## src/rtl/tx_pcs_encoder.sv

```systemverilog
`default_nettype none
// ============================================================================
// Module      : tx_pcs_encoder
// Description : Pairs two 32-bit XGMII beats into one 64b/66b block, with
//               pass-through backpressure and illegal-pattern error blocks.
// Revision    : 1.0 - initial release
// ============================================================================
module tx_pcs_encoder #(
    parameter int XGMII_DATA_WIDTH = 32,
    parameter int XGMII_CTRL_WIDTH = 4
) (
    input  logic                        i_clk,
    input  logic                        i_reset,
    input  logic [XGMII_DATA_WIDTH-1:0] i_xgmii_txd,
    input  logic [XGMII_CTRL_WIDTH-1:0] i_xgmii_ctrl,
    input  logic                        i_xgmii_valid,
    output logic                        o_xgmii_pause,
    input  logic                        i_pcs_pause,
    output logic [65:0]                 o_block,
    output logic                        o_block_valid
);

    localparam logic [7:0] c_CH_IDLE    = 8'h07;
    localparam logic [7:0] c_CH_ERROR   = 8'hFE;
    localparam logic [7:0] c_CH_START   = 8'hFB;
    localparam logic [7:0] c_CH_TERM    = 8'hFD;

    localparam logic [6:0] c_CODE_IDLE  = 7'h00;
    localparam logic [6:0] c_CODE_ERROR = 7'h1E;

    localparam logic [1:0] c_SH_DATA    = 2'b10;
    localparam logic [1:0] c_SH_CTRL    = 2'b01;

    localparam logic [7:0] c_TYPE_CTRL  = 8'h1E;
    localparam logic [7:0] c_TYPE_S0    = 8'h78;
    localparam logic [7:0] c_TYPE_S4    = 8'h33;

    localparam logic [65:0] c_ERR_BLOCK = {{8{c_CODE_ERROR}}, c_TYPE_CTRL, c_SH_CTRL};

    // ------------------------------------------------------------------------
    // Beat acceptance and half-block capture
    // ------------------------------------------------------------------------
    logic                        r_phase;
    logic [XGMII_DATA_WIDTH-1:0] r_half_data;
    logic [XGMII_CTRL_WIDTH-1:0] r_half_ctrl;
    logic [65:0]                 r_block;
    logic                        r_block_valid;

    logic                        w_accept;
    logic [63:0]                 w_word;
    logic [7:0]                  w_ctrl;
    logic [65:0]                 w_next_block;

    assign o_xgmii_pause = i_pcs_pause;
    assign w_accept      = i_xgmii_valid && !i_pcs_pause;

    // The current beat is always the upper half when it completes a block.
    assign w_word = {i_xgmii_txd, r_half_data};
    assign w_ctrl = {i_xgmii_ctrl, r_half_ctrl};

    // ------------------------------------------------------------------------
    // Per-lane character decode
    // ------------------------------------------------------------------------
    logic [7:0][7:0] w_lane;
    logic [7:0]      w_is_idle;
    logic [7:0]      w_is_err;
    logic [7:0][6:0] w_code;

    assign w_lane = w_word;

    for (genvar n = 0; n < 8; n++) begin : g_lane
        assign w_is_idle[n] = w_ctrl[n] && (w_lane[n] == c_CH_IDLE);
        assign w_is_err[n]  = w_ctrl[n] && (w_lane[n] == c_CH_ERROR);
        assign w_code[n]    = w_is_idle[n] ? c_CODE_IDLE : c_CODE_ERROR;
    end

    // ------------------------------------------------------------------------
    // Block-format classification
    // ------------------------------------------------------------------------
    logic       w_all_data;
    logic       w_all_ctrl;
    logic       w_start0;
    logic       w_start4;
    logic [7:0] w_term_hit;

    assign w_all_data = (w_ctrl == 8'h00);
    assign w_all_ctrl = ((w_is_idle | w_is_err) == 8'hFF);
    assign w_start0   = (w_ctrl == 8'h01) && (w_lane[0] == c_CH_START);
    assign w_start4   = (w_ctrl == 8'h1F) && (w_is_idle[3:0] == 4'hF)
                        && (w_lane[4] == c_CH_START);

    // Terminate in lane k: data below, idles strictly above.
    for (genvar k = 0; k < 8; k++) begin : g_term
        localparam logic [7:0] c_CTRL_PAT = 8'(8'hFF << k);
        localparam logic [7:0] c_ABOVE    = 8'(8'hFE << k);
        assign w_term_hit[k] = (w_ctrl == c_CTRL_PAT)
                               && (w_lane[k] == c_CH_TERM)
                               && ((w_is_idle & c_ABOVE) == c_ABOVE);
    end

    // ------------------------------------------------------------------------
    // Terminate payload and type
    // ------------------------------------------------------------------------
    logic [2:0]  w_term_k;
    logic [7:0]  w_term_type;
    logic [55:0] w_term_payload;

    always_comb begin
        w_term_k = 3'd0;
        for (int i = 0; i < 8; i++) begin
            if (w_term_hit[i]) begin
                w_term_k = 3'(i);
            end
        end
    end

    always_comb begin
        w_term_type = 8'h87;
        case (w_term_k)
            3'd0:    w_term_type = 8'h87;
            3'd1:    w_term_type = 8'h99;
            3'd2:    w_term_type = 8'hAA;
            3'd3:    w_term_type = 8'hB4;
            3'd4:    w_term_type = 8'hCC;
            3'd5:    w_term_type = 8'hD2;
            3'd6:    w_term_type = 8'hE1;
            default: w_term_type = 8'hFF;
        endcase
    end

    // Idle codes after the terminate are all-zero, so only data octets land here.
    always_comb begin
        w_term_payload = '0;
        for (int i = 0; i < 7; i++) begin
            if (3'(i) < w_term_k) begin
                w_term_payload[8*i +: 8] = w_lane[i];
            end
        end
    end

    // ------------------------------------------------------------------------
    // Block assembly
    // ------------------------------------------------------------------------
    always_comb begin
        w_next_block = c_ERR_BLOCK;
        if (w_all_data) begin
            w_next_block = {w_word, c_SH_DATA};
        end else if (w_all_ctrl) begin
            w_next_block = {w_code, c_TYPE_CTRL, c_SH_CTRL};
        end else if (w_start0) begin
            w_next_block = {w_word[63:8], c_TYPE_S0, c_SH_CTRL};
        end else if (w_start4) begin
            w_next_block = {w_word[63:40], 4'h0, w_code[3:0], c_TYPE_S4, c_SH_CTRL};
        end else if (|w_term_hit) begin
            w_next_block = {w_term_payload, w_term_type, c_SH_CTRL};
        end
    end

    // ------------------------------------------------------------------------
    // State and output registers
    // ------------------------------------------------------------------------
    always_ff @(posedge i_clk) begin
        if (i_reset) begin
            r_phase       <= 1'b0;
            r_half_data   <= '0;
            r_half_ctrl   <= '0;
            r_block       <= '0;
            r_block_valid <= 1'b0;
        end else begin
            r_block_valid <= 1'b0;
            if (w_accept) begin
                r_phase <= ~r_phase;
                if (!r_phase) begin
                    r_half_data <= i_xgmii_txd;
                    r_half_ctrl <= i_xgmii_ctrl;
                end else begin
                    r_block       <= w_next_block;
                    r_block_valid <= 1'b1;
                end
            end
        end
    end

    assign o_block       = r_block;
    assign o_block_valid = r_block_valid;

endmodule
`default_nettype wire

```

## config.mk

```make
export PLATFORM = asap7
export DESIGN_NAME = tx_pcs_encoder
export DESIGN_NICKNAME = d
export VERILOG_FILES = /design/src/rtl/tx_pcs_encoder.sv
export SDC_FILE = /design/constraint.sdc
export NUM_CORES = 1
export LEC_CHECK = 0
export BUFFER_PORTS_ARGS = -buffer_cell BUFx2_ASAP7_75t_R
export CAP_MARGIN = 20
export CORE_AREA = 1 1 15.6 15.8
export CORNER = TC
export CTS_BUF_LIST = BUFx8_ASAP7_75t_R
export DETAILED_ROUTE_END_ITERATION = 12
export DIE_AREA = 0 0 16.6 16.8
export PLACE_DENSITY = 0.66
export SKIP_LAST_GASP = 1
export SLEW_MARGIN = 20
export SYNTH_ARGS = -nofsm -noshare
export SYNTH_HDL_FRONTEND = slang
export SYNTH_SLANG_ARGS = --single-unit
```

## constraint.sdc

```tcl
# times in ps, capacitances in fF
create_clock -name i_clk -period 1075 [get_ports i_clk]
set_clock_uncertainty 20 [all_clocks]
set_input_delay 215 -clock i_clk [delete_from_list [all_inputs] [get_ports i_clk]]
set_output_delay 215 -clock i_clk [all_outputs]
set_load 1 [all_outputs]
```

==> impl_metrics.toml, run 1 <==
[clock_tree]
hold_buffers = 0
htreeDepth = 3
cts.sinks = 104
cts-root-buf = "BUFx8"
clockBufferDepth = 2
path_clk_slew_ps = 20
insertion_delay_ps = 58
cts_buffers = 9
cts_resized = 0
cts_setup_buffers = 0
tritoncts = "built"

[sta]
slew_headroom_pct = 21.1
period_minus_slack_ps = 580
period_share_pct = 54.0
fmax_ghz = 1.72
grt_setup_unrepaired = "false"
finalSetupTns_ps = 0
tightest_slew_ps = 252
finalMaxSlewViolations = 0
setup_viol = 0
finalHoldViolations = 0

[yosys]
ys_seq_area_share_pct = 32.2
synth_top_cell_by_area = "DFFHQNx1"
netlist_area_um2 = 94.0
syn-num-nets = 820
yosysUniqueCellTypes = 35
yosysWarnings = 1
synth.top_cell.area_share_pct = 32.2
synth-seq-cells = 104
syn_avg_cell_area_um2 = 0.121
synth_area_leaders = "DFFHQNx1 (32%), OA211x2 (8.6%), NAND2x1 (6.7%), AO21x1 (5.2%), INVx1 (5.0%)"
syn-instance-count = 780

[place]
gp_congestion = 0.616
dp_hpwl_um = 1950
numPortBuffers = 107

[global_route]
overflow = 0
grt_max_degree = 73
grt_pass1_wl_um = 3910
grtUsageTotal_pct = 11.1
grt_pass1_vias = 6910

[critical_path]
cp_top_family = "simple AND/OR/NAND/NOR gates"
cp_slowest_cell = "OR5x2"
startpoint_type = "input port"
cp.arrival_ps = 609
slowest_delay_ps = 69
crit_type = "input port to register"
critPathCaptureType = "register"
cpMostUsedCell = "AOI21x1"
crit_buf_inv = 1
crit_chain = "BUFx2, OR4x1, OR5x2, OR3x1, OR5x1, AND4x2, AND2x4, AOI21x1, AOI21x1"
cp_max_fo = 13
crit_required_ps = 1104

[cells_and_area]
n_fill_cell = 1184
drive_above_1_share_pct = 35.0
fin_nets = 896
postLayoutCoreUtil_pct = 49.2
syn_to_final_growth_pct = 10.8
multiInputGateArea_um2 = 55.6
final-seq-area_um2 = 30.3
layout_commonest_cell = "INVx1"
final_cell_mix = "INVx1 (108), BUFx2 (107), DFFHQNx1 (104), NAND2x1 (72), OA211x2 (69)"
n_antenna_cell = 0

[floorplanning]
initial_core_util_pct = 44.4
core.rowCount = 54
pin_count = 108
die_x_um = 16.6
die_area_um2 = 279
die-height_um = 16.8
core-area_um2 = 212

[routing]
vias = 8076
drt-initial-drc-count = 285
dr.pass1.iters = 4
vias_per_cell = 8.33
drc = 0
ant_nets = 0
totalWireLength_um = 2640
wl_per_cell_um = 2.73

[run_status]
status = "completed"

[power]
powerDensity_nw_per_um2 = 2320
peakVddDrop_uv = 692
p_leak_nw = 97.3

[flow_run]
cap_viol_max_count = 0

[hold_path]
worst_hold_path_type = "register to register"
-- power breakdown --
part / internal [mW] / switching [mW]
combinational: 0.0157 / 0.0198
sequential: 0.121 / 0.00748
clock: 0.0346 / 0.0424
-- flip-flops by register name, indices dropped and copies added, names as in the netlist --
signal,count
o_block,66
r_phase,1
r_half_ctrl,4
r_half_data,32
o_block_valid,1
-- cell usage after synthesis --
master    instances
OR5x2             1
OA21x2           44
OA22x2           20
INVx1           108
OAI21x1           6
AOI21x1          22
OR5x1            18
NOR2x1            9
BUFx5             1
NAND2x1          72
OR4x2             1
AO21x1           56
AO32x1            8
AO31x2            1
OR2x2            16
OR4x1            15
BUFx2            44
AO33x2            2
AND2x2           14
OAI22x1           7
BUFx3             1
AND4x2            2
AOI22x1           1
AO221x1          31
AND2x4            2
AND5x1            5
AO22x1            5
OA211x2          69
DFFHQNx1        104
OR3x1            49
XNOR2x2           2
AND4x1           14
NAND3x1           2
AND3x1           19
NOR3x1            9
-- metal layers --
layer | GRT usage [%] | vias to the layer above | routed length [µm]
M6 | 0 | 0 | 0
M2 | 27.7 | 4401 | 1050
M3 | 21.3 | 581 | 1230
M5 | 2.44 | 2 | 71
M1 | - | 3015 | -
M7 | 0 | - | 0
M4 | 2.88 | 77 | 297
-- worst paths after layout --
path / startpoint / end / slack, ps / cells after the start
worst max-delay path: i_xgmii_txd[28] / o_block[19] / 495 / 9
worst min register to register: o_block[3] / o_block[3] / 32 / 1
worst max register to register: r_half_ctrl[0] / o_block[51] / 567 / 7
worst min-delay path: o_block[3] / o_block[3] / 32 / 1
-- stage by stage --
step                cell area, µm²  total power [mW]  hold slack [ps]  cells  worst slack (ps)
floorplan                     94.0             0.157             30.2    780               507
global placement               102             0.169             31.7    953               448
finish                         104             0.242             31.6    969               495
detailed placement             102             0.169             31.9    953               445
global route                   104             0.247             33.9    969               490
CTS                            104             0.242             31.9    969               501
-- cells by family after synthesis --
family,after synthesis,synth area share [%]
XOR/XNOR,2,0.341
AND/OR/NAND/NOR,248,25.3
AO/OA/AOI/OAI,272,33.4
buffers and inverters,154,8.65
flip-flops,104,32.2
-- area by class of cell --
cell class / count / area share (%)
multi-input combinational: 522 / 53.3
sequential: 104 / 29.1
timing repair buffer: 111 / 7.82
inverter: 108 / 4.55
tap: 108 / 3.02
clock buffer: 10 / 1.68
clock inverter: 6 / 0.518
No activity file was read; power rests on OpenSTA's default activity.
==> run 2: changes to the inputs <==
- clock period: 1075 -> 600 ps (I/O delays scaled with it)
==> run 2 against run 1 <==
Routed wire length increased by 1.0%. Cell area increased by 0.52%. Cell count increased by 0.52%. Worst setup slack got worse by 370 ps. Sequential share of layout area decreased by 0.15 points. Clock power increased by 78%. Largest cell class unchanged. Largest power group unchanged.
==> impl_metrics.toml, run 2 (synthesis results as in run 1) <==
[power]
p_leak_nw = 98.4
pwr-share-clk_pct = 31.8
fin_total_pwr_mw = 0.432
p_sw_share_pct = 28.9
p_int_mw = 0.308
p_comb_share_pct = 14.8
powerDensity_nw_per_um2 = 4130
switchingPower_mw = 0.125
peakVddDrop_uv = 1420
p_seq_share_pct = 53.4

[critical_path]
crit_chain = "OR3x1, OR5x1, OR3x1, OR5x1, AND4x2, AND2x4, AOI21x1, AOI21x1"
r2r_start = "r_half_ctrl[3]"
startpoint = "r_half_ctrl[3]"
cp_max_fo = 13
rr_worst_depth = 8
r2r_end = "o_block[27]"
crit_buf_inv = 0
slowest_delay_ps = 75
endpoint = "o_block[27]"
cp.arrival_ps = 507
reg2reg_slack_ps = 123
crit_required_ps = 630
cp_slowest_cell = "DFFHQNx1"
startpoint_type = "register"
cp.depth = 8
cp_top_family = "simple AND/OR/NAND/NOR gates"
crit_type = "register to register"
critPathCaptureType = "register"

[sta]
slew_headroom_pct = 51.4
tightest_slew_ps = 156
finalMaxSlewViolations = 0
period_share_pct = 79.5
fin_ws_ps = 123
hold_slack_ps = 31.8
period_minus_slack_ps = 477
finalSetupTns_ps = 0
finalHoldViolations = 0
fmax_ghz = 2.10
setup_viol = 0
grt_setup_unrepaired = "false"

[clock_tree]
cts_resized = 0
hold_buffers = 0
htreeDepth = 3
cts.sinks = 104
insertion_delay_ps = 58
path_clk_slew_ps = 20
cts-root-buf = "BUFx8"
tritoncts = "built"
cts_setup_buffers = 0
clockBufferDepth = 2
cts_buffers = 9

[global_route]
grt_pass1_vias = 7023
overflow = 0
grt_max_degree = 57
grt_pass1_wl_um = 3960
grtUsageTotal_pct = 11.3

[routing]
vias = 8148
dr_wl_m4_um = 304
vias_per_cell = 8.37
dr.pass1.iters = 4
wl_per_cell_um = 2.74
dr_wl_m3_um = 1230
drc = 0
ant_nets = 0
highest_layer = "M6"
totalWireLength_um = 2670
wl_m2_um = 1030
drt-initial-drc-count = 218

[place]
dp.cells = 958
dp_slack_ps = 71.9
dp_hpwl_um = 1960
gp_congestion = 0.628
numPortBuffers = 107

[hold_path]
worst_hold_path_type = "register to register"

[floorplanning]
die_area_um2 = 279
initial_core_util_pct = 44.4
die-height_um = 16.8
pin_count = 108
core.rowCount = 54
die_x_um = 16.6
core-area_um2 = 212

[run_status]
status = "completed"

[cells_and_area]
instances_no_fill = 974
n_antenna_cell = 0
final_cell_mix = "INVx1 (107), BUFx2 (107), DFFHQNx1 (104), NAND2x1 (72), OA211x2 (69)"
fin_nets = 901
n_fill_cell = 1180
syn_to_final_growth_pct = 11.4
largest_reg_flops = 66
drive_above_1_share_pct = 35.5

[flow_run]
cap_viol_max_count = 0
==> run 2: worst register-to-register path, stage by stage, from the launching register on <==
cell and delay [ps]:
DFFHQNx1 75, OR3x1 48, OR5x1 73, OR3x1 40
OR5x1 54, AND4x2 40, AND2x4 39, AOI21x1 51
AOI21x1 26
==> run 2: area by class of cell <==
cell class,count,area (µm²),share of cell area (%)
Timing Repair Buffer,116,8.70,8.31
Sequential cell,104,30.3,28.9
Clock buffer,10,1.75,1.67
Tap cell,108,3.15,3.01
Multi-Input combinational cell,522,55.6,53.0
Inverter,108,4.74,4.52
Clock inverter,6,0.525,0.501
==> run 2: how the worst min path moves through the flow <==
| stage | end | cells after the start | from |
|---|---|---|---|
| floorplan | o_block[3] | 1 | o_block[3] |
| global placement | o_block[3] | 1 | o_block[3] |
| detailed placement | o_block[3] | 1 | o_block[3] |
| CTS | o_block[3] | 1 | o_block[3] |
| global route | o_block[14] | 1 | o_block[14] |
| finish | o_block[3] | 1 | o_block[3] |
==> run 2: metrics by stage <==
step	area [µm²]	util (%)
6_report	105	49.5
5_1_grt	105	49.5
4_1_cts	105	49.5
3_5_place_dp	102	48.4
3_3_place_gp	102	48.4
2_1_floorplan	94.0	-
==> run 2: metal layers <==
metal,up-vias,global-route usage [%]
M6,0,0
M1,3025,-
M4,84,2.74
M5,4,3.16
M7,-,0
M3,663,21.7
M2,4372,27.6
==> run 2: power groups by stage <==
stage / logic (mW) / registers [mW] / clock network, mW
4_1_cts: 0.0636 / 0.231 / 0.138
6_report: 0.0639 / 0.231 / 0.137
3_5_place_dp: 0.0633 / 0.239 / 0
5_1_grt: 0.0670 / 0.232 / 0.145
2_1_floorplan: 0.0460 / 0.235 / 0
3_3_place_gp: 0.0631 / 0.239 / 0
==> run 3: changes to the inputs <==
- clock period: 600 -> 460 ps (I/O delays scaled with it)
==> run 3 against run 2 <==
Sequential power increased by 29%. Routed wire length grew 1.8%. Die area unchanged. Cell count increased by 4.0%. Non-clock buffer count grew 40. Worst hold slack worse by 0.11 ps. Clock-buffer cell count grew 2. Register-to-register slack worse by 95 ps. Critical path type unchanged. Critical endpoint is now o_block[43]. Highest routed layer is now M5.
==> impl_metrics.toml, run 3 (synthesis results as in run 1) <==
[run_status]
status = "completed"

[routing]
totalWireLength_um = 2720
drc = 0
vias_per_cell = 8.29
drt-initial-drc-count = 290
vias = 8394
ant_nets = 0
dr.pass1.iters = 4
wl_per_cell_um = 2.68

[power]
peakVddDrop_uv = 1800
powerDensity_nw_per_um2 = 5300
p_leak_nw = 105
p_int_mw = 0.417
fin_total_pwr_mw = 0.575
p_seq_share_pct = 51.9
switchingPower_mw = 0.158
p_comb_share_pct = 16.4
p_sw_share_pct = 27.4
pwr-share-clk_pct = 31.7

[cells_and_area]
layout_commonest_cell = "INVx1"
final_cell_mix = "INVx1 (108), BUFx2 (107), DFFHQNx1 (104), NAND2x1 (72), OA211x2 (69)"
fin_area_um2 = 108
n_fill_cell = 1204
largest_reg_flops = 66
syn_to_final_growth_pct = 15.3
n_antenna_cell = 0
drive_above_1_share_pct = 38.1
instances_no_fill = 1013
postLayoutCoreUtil_pct = 51.2
fin_nets = 941

[critical_path]
cp.depth = 8
cpMostUsedCell = "NAND2x1"
slowest_delay_ps = 87
critPathCaptureType = "register"
crit_type = "register to register"
reg2reg_slack_ps = 28
cp.arrival_ps = 456
cp_top_family = "simple AND/OR/NAND/NOR gates"
rr_worst_depth = 8
crit_buf_inv = 1
crit_required_ps = 485
r2r_end = "o_block[43]"
cp_max_fo = 13
startpoint_type = "register"
startpoint = "r_half_ctrl[1]"
crit_chain = "AND4x1, NAND2x1, BUFx3, OR2x2, AND2x2, NAND2x1, AO32x1, OA211x2"
cp_slowest_cell = "DFFHQNx1"
r2r_start = "r_half_ctrl[1]"

[floorplanning]
die_area_um2 = 279
pin_count = 108
core.rowCount = 54
die_x_um = 16.6
core-area_um2 = 212
die-height_um = 16.8
initial_core_util_pct = 44.4

[flow_run]
cap_viol_max_count = 0

[clock_tree]
path_clk_slew_ps = 20
cts_buffers = 9
cts_setup_buffers = 0
insertion_delay_ps = 57
clockBufferDepth = 2
cts-root-buf = "BUFx8"
htreeDepth = 3
cts_resized = 0
tritoncts = "built"
hold_buffers = 0
cts.sinks = 104

[global_route]
grt_max_degree = 73
overflow = 0
grt_pass1_vias = 7260
grtUsageTotal_pct = 11.6
grt_pass1_wl_um = 4050

[hold_path]
hold_end = "o_block[11]"
worst_hold_path_type = "register to register"
hold_start = "o_block[11]"
holdPathStages = 1

[sta]
period_share_pct = 93.8
slew_headroom_pct = 42.4
finalHoldViolations = 0
setup_viol = 0
grt_setup_unrepaired = "false"
tightest_slew_ps = 184
finalSetupTns_ps = 0
hold_slack_ps = 31.7
finalMaxSlewViolations = 0
fin_ws_ps = 28.5
fmax_ghz = 2.32
period_minus_slack_ps = 432

[place]
dp_slack_ps = -1.31
numPortBuffers = 107
placed_area_um2 = 106
dp.cells = 998
gp_congestion = 0.628
dp_hpwl_um = 2070
run 3: changes by cell type in the layout (fill, tap and decap cells not counted), sizes merged:
cell / previous run / this run
BUF: 126 / 168
INV: 114 / 111
run 3: worst max-delay path by stage:
| stage | endpoint | slack, ps |
|---|---|---|
| 6_report | o_block[43] | 28 |
| 5_1_grt | o_block[43] | 23 |
| 4_1_cts | o_block[43] | 36 |
| 3_5_place_dp | o_block[3] | -1 |
| 3_3_place_gp | o_block[3] | -0.4 |
| 2_1_floorplan | o_block[10] | 15 |
run 3: power groups by stage:
stage	registers, mW	logic (mW)	clock network, mW
final	0.298	0.0944	0.182
after global routing	0.299	0.0984	0.191
after CTS	0.299	0.0936	0.184
after detailed placement	0.309	0.0932	0
after global placement	0.309	0.0930	0
after floorplan	0.306	0.0600	0
run 3: layer usage:
layer / track usage, % / wire, µm / share of wire, % / vias to the layer above
M3: 22.5 / 1280 / 47 / 749
M2: 27.7 / 1010 / 37 / 4460
M6: 0 / 0 / 0 / 0
M4: 3.55 / 352 / 13 / 81
M5: 2.54 / 73 / 2.7 / 0
M1: - / - / - / 3104
M7: 0 / 0 / 0 / -
run 3: cell type report:
| class | count | area [µm²] | area share [%] |
|---|---|---|---|
| multi-input cells | 522 | 55.6 | 51.2 |
| flip-flops and latches | 104 | 30.3 | 28.0 |
| repair buffers | 156 | 12.4 | 11.4 |
| inverters | 108 | 4.74 | 4.37 |
| well taps | 108 | 3.15 | 2.90 |
| clock buffers | 12 | 2.10 | 1.94 |
| clock inverters | 3 | 0.204 | 0.188 |
